===== config.mk =====
export PLATFORM = ihp-sg13g2
export DESIGN_NAME = extram_bridge_flat
export DESIGN_NICKNAME = d
export VERILOG_FILES = /design/src/rtl/extram_bridge_if.sv /design/src/rtl/extram_bridge.sv /design/src/flat_wrapper.sv
export SDC_FILE = /design/constraint.sdc
export NUM_CORES = 1
export LEC_CHECK = 0
export BUFFER_PORTS_ARGS = -buffer_cell sg13g2_buf_2
export CAP_MARGIN = 20
export CORE_MARGIN = 17
export CORE_UTILIZATION = 41
export CTS_CLUSTER_DIAMETER = 80
export DETAILED_ROUTE_END_ITERATION = 8
export HOLD_SLACK_MARGIN = 0.15
export PLACE_DENSITY = 0.83
export SYNTH_ARGS = -nofsm -noshare
export SYNTH_HDL_FRONTEND = slang
export SYNTH_SLANG_ARGS = --single-unit

===== constraint.sdc =====
create_clock -name clk -period 1.09 [get_ports clk]
set_input_delay 0.109 -clock clk [delete_from_list [all_inputs] [get_ports clk]]
set_output_delay 0.109 -clock clk [all_outputs]
set_load 0.01 [all_outputs]

===== src/rtl/extram_bridge_if.sv =====
// extram_bridge_if: CPU external-RAM port bundle.
// master = CPU side, slave = bridge side.
interface extram_bridge_if #(
  parameter int ADDR_W = 16,
  parameter int DATA_W = 32
);
  logic [ADDR_W-1:0]   extram_a;
  logic [DATA_W-1:0]   extram_d_out;
  logic                extram_cs;
  logic                extram_oe;
  logic [DATA_W/8-1:0] extram_wstrb;
  logic [DATA_W-1:0]   extram_d_in;
  logic                extram_ready;

  modport master (
    output extram_a, extram_d_out, extram_cs,
    output extram_oe, extram_wstrb,
    input  extram_d_in, extram_ready
  );

  modport slave (
    input  extram_a, extram_d_out, extram_cs,
    input  extram_oe, extram_wstrb,
    output extram_d_in, extram_ready
  );
endinterface


===== src/rtl/extram_bridge.sv =====
// extram_bridge: CPU extram port to NUM_SLAVES mapped peripherals.
// Optional WAIT abort with sticky bus_err: define EXTRAM_BRIDGE_TIMEOUT_EN.
module extram_bridge #(
  parameter int NUM_SLAVES  = 4,
  parameter int ADDR_W      = 16,
  parameter int DATA_W      = 32,
  parameter int SEL_LSB     = 11,
  parameter int TIMEOUT     = 255,
  parameter int SYNC_STAGES = 2
) (
  input  logic                     clk,
  input  logic                     reset_,
  extram_bridge_if.slave           cpu,
  output logic [NUM_SLAVES-1:0]    slv_cs,
  output logic [ADDR_W-1:0]        slv_a,
  output logic [DATA_W-1:0]        slv_d_out,
  output logic                     slv_oe,
  output logic [DATA_W/8-1:0]      slv_wstrb,
  input  logic [NUM_SLAVES*DATA_W-1:0] slv_d_in,
  input  logic [NUM_SLAVES-1:0]    slv_wait,
  input  logic [NUM_SLAVES-1:0]    slv_irq,
  output logic [NUM_SLAVES-1:0]    irq_out,
  output logic                     bus_err,
  input  logic                     bus_err_clr
);
  localparam int SEL_W = (NUM_SLAVES > 1) ? $clog2(NUM_SLAVES) : 1;

  typedef enum logic [1:0] {IDLE, ACCESS, WAIT, DONE} state_t;

  state_t            state, state_nx;
  logic [SEL_W-1:0]  idx, idx_q;
  logic              mapped, cap, fin, abort, cnt_hit;
  logic [DATA_W-1:0] rd_data, d_in_q;
  logic              wt, ready_q;

  assign idx    = cpu.extram_a[SEL_LSB +: SEL_W];
  assign mapped = {1'b0, idx} < (SEL_W+1)'(NUM_SLAVES);

  // Only the captured slave's wait and data are visible.
  always_comb begin
    rd_data = '0;
    wt      = 1'b0;
    for (int k = 0; k < NUM_SLAVES; k++) begin
      if (idx_q == SEL_W'(k)) begin
        rd_data = slv_d_in[k*DATA_W +: DATA_W];
        wt      = slv_wait[k];
      end
    end
  end

  always_ff @(posedge clk or negedge reset_) begin
    if (!reset_) state <= IDLE;
    else         state <= state_nx;
  end

  always_comb begin
    state_nx = state;
    cap      = 1'b0;
    fin      = 1'b0;
    abort    = 1'b0;
    unique case (state)
      IDLE: begin
        if (cpu.extram_cs) begin
          cap      = 1'b1;
          state_nx = mapped ? ACCESS : DONE;
        end
      end
      ACCESS: state_nx = WAIT;
      WAIT: begin
        if (!wt) begin
          fin      = 1'b1;
          state_nx = DONE;
        end else if (cnt_hit) begin
          abort    = 1'b1;
          state_nx = DONE;
        end
      end
      DONE: if (!cpu.extram_cs) state_nx = IDLE;
      default: state_nx = IDLE;
    endcase
  end

  always_ff @(posedge clk or negedge reset_) begin
    if (!reset_) begin
      slv_cs    <= '0;
      slv_a     <= '0;
      slv_d_out <= '0;
      slv_oe    <= 1'b0;
      slv_wstrb <= '0;
      idx_q     <= '0;
      d_in_q    <= '0;
      ready_q   <= 1'b0;
    end else begin
      slv_cs  <= '0;
      ready_q <= 1'b0;
      if (cap) begin
        slv_a     <= cpu.extram_a;
        slv_d_out <= cpu.extram_d_out;
        slv_oe    <= cpu.extram_oe;
        slv_wstrb <= cpu.extram_wstrb;
        idx_q     <= idx;
        if (mapped) begin
          slv_cs <= NUM_SLAVES'(1) << idx;
        end else begin
          d_in_q  <= '0;
          ready_q <= 1'b1;
        end
      end
      if (fin) begin
        ready_q <= 1'b1;
        if (slv_oe) d_in_q <= rd_data;
      end
      if (abort) begin
        ready_q <= 1'b1;
        d_in_q  <= '1;
      end
    end
  end

  assign cpu.extram_d_in  = d_in_q;
  assign cpu.extram_ready = ready_q;

  logic [NUM_SLAVES-1:0] sync_q [SYNC_STAGES];

  always_ff @(posedge clk or negedge reset_) begin
    if (!reset_) begin
      for (int i = 0; i < SYNC_STAGES; i++) sync_q[i] <= '0;
    end else begin
      sync_q[0] <= slv_irq;
      for (int i = 1; i < SYNC_STAGES; i++) sync_q[i] <= sync_q[i-1];
    end
  end

  assign irq_out = sync_q[SYNC_STAGES-1];

`ifdef EXTRAM_BRIDGE_TIMEOUT_EN
  localparam int CW = $clog2(TIMEOUT + 1);

  logic [CW-1:0] cnt;
  logic          err_q;

  // Abort fires as the TIMEOUT-th waiting cycle ends.
  assign cnt_hit = (cnt == CW'(TIMEOUT - 1));

  always_ff @(posedge clk or negedge reset_) begin
    if (!reset_) begin
      cnt   <= '0;
      err_q <= 1'b0;
    end else begin
      if (state == ACCESS)          cnt <= '0;
      else if (state == WAIT && wt) cnt <= cnt + CW'(1);
      if (abort)            err_q <= 1'b1;
      else if (bus_err_clr) err_q <= 1'b0;
    end
  end

  assign bus_err = err_q;
`else
  localparam int unused_tmo = TIMEOUT;
  logic unused_clr;

  assign unused_clr = bus_err_clr;
  assign cnt_hit    = 1'b0;
  assign bus_err    = 1'b0;
`endif
endmodule


===== src/flat_wrapper.sv =====
// flat-port wrapper written by rule: the top's interface ports become plain ports
module extram_bridge_flat 
#(
  parameter int NUM_SLAVES  = 4,
  parameter int ADDR_W      = 16,
  parameter int DATA_W      = 32,
  parameter int SEL_LSB     = 11,
  parameter int TIMEOUT     = 255,
  parameter int SYNC_STAGES = 2
)
  (clk, reset_, slv_cs, slv_a, slv_d_out, slv_oe, slv_wstrb, slv_d_in, slv_wait, slv_irq, irq_out, bus_err, bus_err_clr, cpu_extram_a, cpu_extram_d_out, cpu_extram_cs, cpu_extram_oe, cpu_extram_wstrb, cpu_extram_d_in, cpu_extram_ready);
  extram_bridge_if #(.ADDR_W(ADDR_W), .DATA_W(DATA_W)) cpu_i ();
  input  logic clk;
  input  logic reset_;
  output logic [NUM_SLAVES-1:0] slv_cs;
  output logic [ADDR_W-1:0] slv_a;
  output logic [DATA_W-1:0] slv_d_out;
  output logic slv_oe;
  output logic [DATA_W/8-1:0] slv_wstrb;
  input  logic [NUM_SLAVES*DATA_W-1:0] slv_d_in;
  input  logic [NUM_SLAVES-1:0] slv_wait;
  input  logic [NUM_SLAVES-1:0] slv_irq;
  output logic [NUM_SLAVES-1:0] irq_out;
  output logic bus_err;
  input  logic bus_err_clr;
  input wire logic [$bits(cpu_i.extram_a)-1:0] cpu_extram_a;
  input wire logic [$bits(cpu_i.extram_d_out)-1:0] cpu_extram_d_out;
  input wire logic [$bits(cpu_i.extram_cs)-1:0] cpu_extram_cs;
  input wire logic [$bits(cpu_i.extram_oe)-1:0] cpu_extram_oe;
  input wire logic [$bits(cpu_i.extram_wstrb)-1:0] cpu_extram_wstrb;
  output wire logic [$bits(cpu_i.extram_d_in)-1:0] cpu_extram_d_in;
  output wire logic [$bits(cpu_i.extram_ready)-1:0] cpu_extram_ready;
  assign cpu_i.extram_a = cpu_extram_a;
  assign cpu_i.extram_d_out = cpu_extram_d_out;
  assign cpu_i.extram_cs = cpu_extram_cs;
  assign cpu_i.extram_oe = cpu_extram_oe;
  assign cpu_i.extram_wstrb = cpu_extram_wstrb;
  assign cpu_extram_d_in = cpu_i.extram_d_in;
  assign cpu_extram_ready = cpu_i.extram_ready;
  extram_bridge #(.NUM_SLAVES(NUM_SLAVES), .ADDR_W(ADDR_W), .DATA_W(DATA_W), .SEL_LSB(SEL_LSB), .TIMEOUT(TIMEOUT), .SYNC_STAGES(SYNC_STAGES)) u_core (.clk(clk), .reset_(reset_), .cpu(cpu_i), .slv_cs(slv_cs), .slv_a(slv_a), .slv_d_out(slv_d_out), .slv_oe(slv_oe), .slv_wstrb(slv_wstrb), .slv_d_in(slv_d_in), .slv_wait(slv_wait), .slv_irq(slv_irq), .irq_out(irq_out), .bus_err(bus_err), .bus_err_clr(bus_err_clr));
endmodule

==> reports/metrics.csv, run 1 <==
stage,metric,value,unit
sta,Tcrit/Tclk final,1.01,
synth,area share of the largest cell type after synthesis,0.598,
worst_setup_path,flop2flop setup slack,-10,ps
outcome,violated checks,"max-fanout violations, negative setup slack",
sta,final worst slack,-12.6,ps
route,drt pass-1 iters,4,
hold_path,Worst Hold End,u_core.cpu.extram_d_in[8],
hold_path,hold crit path type,in2reg,
worst_setup_path,Register-to-Register Path Depth,5,
flow_run,Max Cap Violations,0,
floorplanning,Core ar.,19200,sq um
cells_and_area,Non-Filler Instances,678,
sta,endpoints failing setup,2,
route,Initial DRC Count,191,
hold_path,hold path start,slv_d_in[40],
sta,Max-slew headroom,0.906,
hold_path,hold path depth,3,
cells_and_area,# diodes,0,
floorplanning,tap cell count,0,
place,Placed Cells,570,
synth,mapped cell area,8200,sq um
cells_and_area,share of cells above drive strength 1,0.493,
clocking,"Clk pin slew, worst setup/hold paths",30,ps
clocking,clock buffer depth,2,
synth,synth top area cells,"dfrbpq_1 (60%), mux2_1 (19%), mux4_1 (15%)",
outcome,status,"finished, violations left",
synth,top cell type by total area after synthesis,dfrbpq_1,
floorplanning,Die Y,175,um
synth,"FF+latch count, synth",100,
worst_setup_path,R2R Path End,u_core.cpu.extram_d_in[28],
power_and_ir_drop,final total power,0.0170,W
route,Vias per Instance,5.50,
route,Residual DRC,0,
synth,synthesized area per cell,31.7,sq um
place,dpl hpwl,17.8,mm
power_and_ir_drop,P_leak,532,nW
route,DR vias,3731,
sta,achievable frequency,907,MHz
route,Post-Route WL,23.5,mm
clocking,worst-skew pair later-pin latency,300,ps
sta,Max Slew Vio Count,0,
floorplanning,# rows,36,
worst_setup_path,crit end category,flop,
worst_setup_path,Crit path max-delay family,multiplexers,
global_route,vias in the first global route,4125,
floorplanning,Die Wd,175,um
worst_setup_path,arrival time worst endpoint,1270,ps
floorplanning,Starting Density,0.427,
global_route,remaining global-route overflow,0,
floorplanning,Die ar.,30800,sq um
worst_setup_path,crit-path max FO,7,
global_route,largest net degree at the start of global routing,17,
place,pre-CTS WS,-47.8,ps
cells_and_area,Layout area overhead,59.6,%
synth,Synth cell types,15,
worst_setup_path,CP max stage delay,230,ps
synth,Syn Nets,452,
global_route,global-route usage over all layers,0.102,
route,Post-DRT Antenna Nets,0,
sta,max-fanout violation count,1,
sta,RSZ-0062 raised after global routing,true,
worst_setup_path,CP max stage cell,mux4_1,
worst_setup_path,worst path required time,1260,ps
floorplanning,I/O Pins,288,
synth,most common cell in the netlist,dfrbpq_1,
sta,Worst Tran Pin Value,234,ps
place,Port Buffers,285,
synth,YS warnings,1,
place,Placer Congestion,0.654,
clocking,Sink Count,100,
synth,sequential area share after synthesis,0.598,
worst_setup_path,crit path kind,reg2reg,
power_and_ir_drop,peak supply drop,11400,uV
sta,minimum clock period,1100,ps
clocking,TritonCTS clock tree,built,
worst_setup_path,worst path bufs/invs,2,
clocking,H-tree levels,4,
worst_setup_path,Worst R2R Start,u_core.idx_q[0],
worst_setup_path,cells along the critical path,"mux4_1, or4_1, buf_8, buf_2, mux2_1",
synth,top cells by instance count after synthesis,"dfrbpq_1 (100), mux2_1 (85), mux4_1 (33)",
cells_and_area,# nets final,861,
worst_setup_path,Setup crit start kind,flop,
route,wire per inst,34.7,um
sta,Fin. Hold Viols,0,
clocking,cts bufs inserted,17,
synth,Post-Synthesis Cells,259,
global_route,first-pass GRT wire length,34.2,mm
global_route,initial antenna violation count,0,
clocking,clk root buf,buf_8,
synth,Synth Flop Type,dfrbpq_1,
sta,Clock Skew,11.8,ps
power_and_ir_drop,Power Density,1300,nW/um^2
==> layout by cell type, fill, tap and decap left out, drive strengths merged <==
| cell type | netlist | final |
|---|---|---|
| nor3 | 5 | 5 |
| nand3 | 1 | 1 |
| mux2 | 85 | 85 |
| buf | 24 | 356 |
| or4 | 1 | 1 |
| and2 | 1 | 1 |
| dlygate4sd3 | 0 | 75 |
| dfrbpq | 100 | 100 |
| inv | 5 | 17 |
| tielo | 1 | 1 |
| mux4 | 33 | 33 |
| o21ai | 3 | 3 |
==> logic make-up after synthesis <==
family          synth area share
buf+inv                   0.0471
flops                      0.598
compound gates           0.00332
simple gates             0.00952
other cells             0.000885
mux                        0.342
==> layout make-up <==
| cell class | instances | area, sq um |
|---|---|---|
| Clock inverter | 12 | 65.3 |
| Tie cell | 1 | 7.26 |
| Fill cell | 775 | 6120 |
| Sequential cell | 100 | 4900 |
| Clock buffer | 17 | 749 |
| Timing Repair Buffer | 414 | 4430 |
| Multi-Input combinational cell | 129 | 2900 |
| Inverter | 5 | 27.2 |
==> metal layers <==
metal | global-route usage | up-vias | wire length [um] | part of all wire
Metal4 | 0.00585 | 0 | 745 | 0.032
Metal1 | - | 1919 | - | -
Metal5 | 0 | - | 0 | 0
Metal3 | 0.153 | 94 | 10100 | 0.43
Metal2 | 0.262 | 1718 | 12700 | 0.54
==> worst reg2reg max path: cells and delay by family, from the launching register on <==
family / cells / stage delay (ps)
simple gates: 1 / 200
flops: 1 / 200
buf+inv: 2 / 200
mux: 2 / 380
==> timing repair <==
| action | 4_1_cts | 5_1_grt |
|---|---|---|
| hold buffers | 75 | 0 |
| setup endpoints to repair | 37 | 41 |
| pin swaps | 0 | 1 |
| gates resized for setup | 2 | 5 |
| hold endpoints to repair | 74 | 0 |
| setup buffers | 2 | 2 |
==> state kept, by name, indices dropped and copies added, names as in the netlist <==
name and flops:
u_core.state 2, u_core.slv_oe 1, u_core.idx_q 1, u_core.cpu.extram_d_in 32, u_core.sync_q 4, u_core.slv_wstrb 4, u_core.slv_d_out 32, u_core.slv_a 15
u_core.cpu.extram_ready 1, u_core.irq_out 4, u_core.slv_cs 4
==> power by group <==
part / internal (W) / total (W) / switching (W)
Clock: 0.00223 / 0.00333 / 0.00110
Sequential: 0.00724 / 0.00784 / 0.000596
Combinational: 0.00364 / 0.00584 / 0.00220
==> stage by stage <==
step	instance area [sq um]	TNS, ps	hold slack, ps	util
2_1_floorplan	8200	-784	141	-
3_3_place_gp	11000	0	184	0.570
3_5_place_dp	11000	-304	184	0.571
4_1_cts	13000	-129	151	0.679
5_1_grt	13100	-1800	154	0.681
6_report	13100	-14.2	165	0.681
==> worst max path at each step <==
stage | start | to | slack (ps) | depth (start not counted)
floorplan | u_core.idx_q[0] | u_core.cpu.extram_d_in[0] | -30 | 6
global placement | u_core.idx_q[0] | u_core.cpu.extram_d_in[30] | 1 | 5
global route | u_core.idx_q[0] | u_core.cpu.extram_d_in[28] | -70 | 5
detailed placement | u_core.state[0] | u_core.slv_d_out[3] | -50 | 6
finish | u_core.idx_q[0] | u_core.cpu.extram_d_in[28] | -10 | 5
CTS | u_core.idx_q[0] | u_core.cpu.extram_d_in[28] | -10 | 5
No activity file was read; power rests on OpenSTA's default activity.
==> run 2: changes to the inputs <==
Settings changed: MAX_ROUTING_LAYER set to Metal4.
==> run 2 against run 1 <==
Compared with the run above:
- the run still ends with max-fanout violations, negative setup slack unresolved
- non-clock buffer count down 2
- global-route usage up 4.0 points
- die area unchanged
- register-to-register slack about the same
- sequential power about the same
- sequential cell count unchanged
- first-iteration DRC count up 1.0%
==> reports/metrics.csv, run 2 (synthesis results as in run 1) <==
stage,metric,value,unit
outcome,status,"finished, violations left",
outcome,violated checks,"max-fanout violations, negative setup slack",
place,Port Buffers,285,
sta,RSZ-0062 raised after global routing,true,
route,Post-Route WL,23.5,mm
worst_setup_path,arrival time worst endpoint,1270,ps
floorplanning,Die Y,175,um
worst_setup_path,worst path required time,1260,ps
sta,achievable frequency,910,MHz
worst_setup_path,crit-path max FO,7,
worst_setup_path,Critical Path Start,u_core.idx_q[0],
cells_and_area,most frequent cells in the layout,"buf_2 (301), dfrbpq_1 (99), mux2_1 (85), dlygate4sd3_1 (75), mux4_1 (33)",
place,Placer Congestion,0.829,
cells_and_area,# diodes,0,
route,Vias per Instance,5.54,
clocking,clk root buf,buf_8,
sta,max-fanout violation count,1,
worst_setup_path,R2R Path End,u_core.cpu.extram_d_in[28],
floorplanning,I/O Pins,288,
power_and_ir_drop,Power Density,1300,nW/um^2
power_and_ir_drop,peak supply drop,11400,uV
place,dpl hpwl,17.8,mm
worst_setup_path,Setup crit end,u_core.cpu.extram_d_in[28],
sta,hold_ws,164,ps
cells_and_area,"most common cell after layout, fill and taps aside",buf_2,
sta,Tcrit/Tclk final,1.01,
global_route,vias in the first global route,4176,
clocking,clock buffer depth,2,
sta,setup TNS,-9.05,ps
route,Initial DRC Count,193,
sta,Max Slew Vio Count,0,
floorplanning,Core ar.,19200,sq um
sta,Worst Tran Pin Value,247,ps
route,Metal3 routed WL,10.1,mm
route,Metal4 WL,617,um
worst_setup_path,Worst R2R Start,u_core.idx_q[0],
route,wire per inst,34.8,um
sta,minimum clock period,1100,ps
worst_setup_path,crit path kind,reg2reg,
clocking,worst-skew pair later-pin latency,300,ps
cells_and_area,# nets final,859,
clocking,"Clk pin slew, worst setup/hold paths",30,ps
flow_run,Max Cap Violations,0,
sta,final worst slack,-8.92,ps
cells_and_area,Non-Filler Instances,676,
global_route,remaining global-route overflow,0,
global_route,largest net degree at the start of global routing,17,
cells_and_area,area of the multi-input gates,2900,sq um
hold_path,hold path depth,3,
worst_setup_path,crit end category,flop,
power_and_ir_drop,P_leak,533,nW
route,Residual DRC,0,
clocking,cts bufs inserted,17,
cells_and_area,register area,4900,sq um
place,Placed Cells,570,
cells_and_area,Fill cells,776,
worst_setup_path,flop2flop setup slack,-9,ps
global_route,initial antenna violation count,0,
sta,Max-slew headroom,0.902,
floorplanning,tap cell count,0,
clocking,H-tree levels,4,
floorplanning,# rows,36,
hold_path,hold crit path type,in2reg,
floorplanning,Die Wd,175,um
cells_and_area,Layout area overhead,59.4,%
global_route,first-pass GRT wire length,34.3,mm
route,Post-DRT Antenna Nets,0,
clocking,TritonCTS clock tree,built,
worst_setup_path,Setup crit start kind,flop,
floorplanning,Starting Density,0.427,
route,DR vias,3745,
sta,endpoints failing setup,2,
global_route,global-route usage over all layers,0.141,
cells_and_area,utilization after layout,0.680,
route,drt pass-1 iters,7,
route,Metal2 wire length,12.8,mm
sta,Fin. Hold Viols,0,
cells_and_area,share of cells above drive strength 1,0.494,
floorplanning,Die ar.,30800,sq um
sta,Clock Skew,10.3,ps
place,pre-CTS WS,-47.8,ps
clocking,Sink Count,100,
worst_setup_path,Register-to-Register Path Depth,5,
run 2: changes by cell type in the layout (fill, tap and decap cells not counted):
cell	change
buf_1	-2
run 2: what timing repair did:
action	CTS	global route
gates resized for setup	2	5
endpoints found under the hold margin	74	0
setup buffers	2	0
hold buffers	75	0
endpoints found under the setup margin	37	41
run 2: cell type report:
class                      count  share of cell area
clock buffer                  17              0.0574
clock inverter                12             0.00500
inverter                       5             0.00208
multi-input combinational    129               0.222
sequential                   100               0.375
tie                            1            0.000555
timing repair buffer         412               0.338
run 2: how the worst min path moves through the flow:
stage | from | end | slack (ps)
after detailed placement | u_core.sync_q[7] | u_core.irq_out[3] | 180
final | slv_d_in[40] | u_core.cpu.extram_d_in[8] | 160
after CTS | slv_d_in[63] | u_core.cpu.extram_d_in[31] | 150
after global placement | u_core.sync_q[6] | u_core.irq_out[2] | 180
after floorplan | slv_irq[0] | u_core.sync_q[4] | 140
after global routing | slv_d_in[105] | u_core.cpu.extram_d_in[9] | 150
run 2: per-stage QoR:
stage / instance area (sq um) / total power, W
floorplan: 8200 / 0.0113
global placement: 11000 / 0.0133
detailed placement: 11000 / 0.0134
CTS: 13000 / 0.0170
global route: 13100 / 0.0177
finish: 13100 / 0.0170
run 2: critical path, cell delays in order, from the launching register on:
cell      delay (ps)
dfrbpq_2         200
mux4_1           230
or4_1            200
buf_8            110
buf_2             90
mux2_1           150
run 2: power by group:
group,total [W],switching (W),internal (W)
Clock,0.00332,0.00109,0.00223
Combinational,0.00585,0.00222,0.00363
Sequential,0.00784,0.000596,0.00724
Total,0.0170,0.00390,0.0131
run 2: metal layers:
layer	up-vias	GRT usage	part of all wire
Metal1	1912	-	-
Metal4	0	0.00585	0.026
Metal2	1736	0.262	0.54
Metal3	97	0.152	0.43
Metal5	-	-	0
==> run 3: changes to the inputs <==
Settings changed: ABC_CLOCK_PERIOD_IN_PS set to 1150, CORE_UTILIZATION 41 to 45, PLACE_DENSITY 0.83 to 0.86, RECOVER_POWER set to 50.
Clock period 1.09 ns to 1.15 ns, I/O delays scaled along.
==> run 3 against run 2 <==
Compared with the run above:
- die area is 7.2% lower
- non-clock buffer count up 108
- routed wire length is 26% higher
- critical endpoint is now u_core.cpu.extram_d_in[3]
- fmax is 0.91% lower
- the run ends with max-fanout violations unresolved
==> reports/metrics.csv, run 3 (synthesis results as in run 1) <==
stage,metric,value,unit
cells_and_area,share of cells above drive strength 1,0.327,
outcome,violated checks,max-fanout violations,
worst_setup_path,arrival time worst endpoint,1320,ps
worst_setup_path,cell mode on critical path,buf_4,
floorplanning,Die ar.,28600,sq um
place,Placer Congestion,0.786,
flow_run,Max Cap Violations,0,
clocking,Sink Count,100,
worst_setup_path,Crit path max-delay family,buffers and inverters,
global_route,initial antenna violation count,0,
route,Metal3 routed WL,11.7,mm
sta,endpoints failing setup,0,
route,Initial DRC Count,338,
sta,Tcrit/Tclk final,0.964,
worst_setup_path,crit end category,flop,
clocking,clk root buf,buf_4,
route,Post-DRT Antenna Nets,0,
clocking,clock buffer depth,2,
place,dpl hpwl,17.5,mm
route,wire per inst,37.9,um
route,DR vias,4603,
sta,max-fanout violation count,1,
worst_setup_path,CP max stage delay,270,ps
route,drt pass-1 iters,4,
hold_path,hold path start,slv_d_in[97],
sta,Max Slew Vio Count,0,
cells_and_area,utilization after layout,0.801,
cells_and_area,most frequent cells in the layout,"buf_2 (222), dlygate4sd3_1 (176), buf_1 (106), dfrbpq_1 (99), mux2_1 (85)",
floorplanning,Die Wd,169,um
floorplanning,I/O Pins,288,
sta,Fin. Hold Viols,0,
place,pre-CTS WS,-149,ps
global_route,vias in the first global route,4533,
place,Placed Cells,579,
global_route,first-pass GRT wire length,38.1,mm
sta,Clock Skew,3.48,ps
route,Vias per Instance,5.87,
clocking,TritonCTS clock tree,built,
floorplanning,Core ar.,17800,sq um
cells_and_area,"most common cell after layout, fill and taps aside",buf_2,
clocking,worst-skew pair later-pin latency,330,ps
power_and_ir_drop,Power Density,1060,nW/um^2
cells_and_area,# nets final,967,
worst_setup_path,Setup crit start kind,flop,
cells_and_area,# diodes,0,
clocking,H-tree levels,4,
cells_and_area,Non-Filler Instances,784,
global_route,largest net degree at the start of global routing,17,
sta,Max-slew headroom,0.906,
floorplanning,Die Y,169,um
sta,achievable frequency,902,MHz
worst_setup_path,CP max stage cell,mux4_1,
place,Port Buffers,285,
route,Metal4 WL,2.15,mm
worst_setup_path,flop2flop setup slack,40,ps
clocking,"Setup Fix Bufs, Post-CTS",0,
sta,RSZ-0062 raised after global routing,true,
worst_setup_path,crit-path max FO,8,
power_and_ir_drop,P_leak,394,nW
sta,final worst slack,41.0,ps
route,Post-Route WL,29.7,mm
floorplanning,# rows,35,
power_and_ir_drop,peak supply drop,15300,uV
route,Residual DRC,0,
worst_setup_path,cells along the critical path,"buf_4, buf_8, buf_4, mux4_1, mux2_1",
worst_setup_path,Critical Path Start,u_core.idx_q[0],
global_route,global-route usage over all layers,0.171,
route,Metal2 wire length,15.8,mm
sta,setup TNS,0,ps
floorplanning,Starting Density,0.461,
clocking,cts bufs inserted,17,
outcome,status,"finished, violations left",
clocking,"Clk pin slew, worst setup/hold paths",40,ps
sta,Worst Tran Pin Value,236,ps
worst_setup_path,worst path required time,1360,ps
global_route,remaining global-route overflow,0,
cells_and_area,Layout area overhead,73.7,%
worst_setup_path,Worst R2R Start,u_core.idx_q[0],
sta,minimum clock period,1110,ps
worst_setup_path,crit path kind,reg2reg,
worst_setup_path,worst path bufs/invs,3,
floorplanning,tap cell count,0,
hold_path,hold crit path type,in2reg,
## run 3: cell types whose count changed in the layout (fill, tap and decap cells not counted), sizes merged
| cell | change |
|---|---|
| buf | +7 |
| dlygate4sd3 | +101 |
## run 3: what timing repair did
action	in CTS	in global routing
hold buffers	122	54
endpoints found under the setup margin	10	8
gates resized for setup	3	4
endpoints found under the hold margin	96	29
## run 3: routing by layer
layer / part of all wire / vias to the layer above / GRT usage
Metal5: 0 / - / -
Metal4: 0.073 / 0 / 0.0150
Metal3: 0.40 / 262 / 0.173
Metal2: 0.53 / 2211 / 0.325
Metal1: - / 2130 / -
## run 3: power breakdown
group | internal [W] | switching (W)
registers | 0.00685 | 0.000590
clock network | 0.00108 | 0.000854
logic | 0.00349 | 0.00229
## run 3: worst min-delay path, delay by kind of cell
family                 cells  cell delay, ps
multiplexers               2             250
buffers and inverters      1              50
## run 3: through the flow
stage	total power [W]	cell area (sq um)	hold WS, ps
6_report	0.0152	14200	153
5_1_grt	0.0158	14200	140
2_1_floorplan	0.0107	8200	147
4_1_cts	0.0150	13500	122
3_5_place_dp	0.0128	11000	184
3_3_place_gp	0.0126	11000	185
## run 3: worst paths after layout
| check | end | depth (start not counted) |
|---|---|---|
| max | u_core.cpu.extram_d_in[3] | 5 |
| min | u_core.cpu.extram_d_in[1] | 3 |
| max reg2reg | u_core.cpu.extram_d_in[3] | 5 |
| min reg2reg | u_core.irq_out[0] | 0 |
| max in group asynchronous | u_core.irq_out[2] | 4 |
| min in group asynchronous | u_core.slv_a[1] | 2 |
## run 3: cell type report
type	count	area [sq um]
Timing Repair Buffer	520	5940
Inverter	5	27.2
Tie cell	1	7.26
Clock inverter	12	65.3
Fill cell	581	3540
Sequential cell	100	4900
Clock buffer	17	392
Multi-Input combinational cell	129	2900
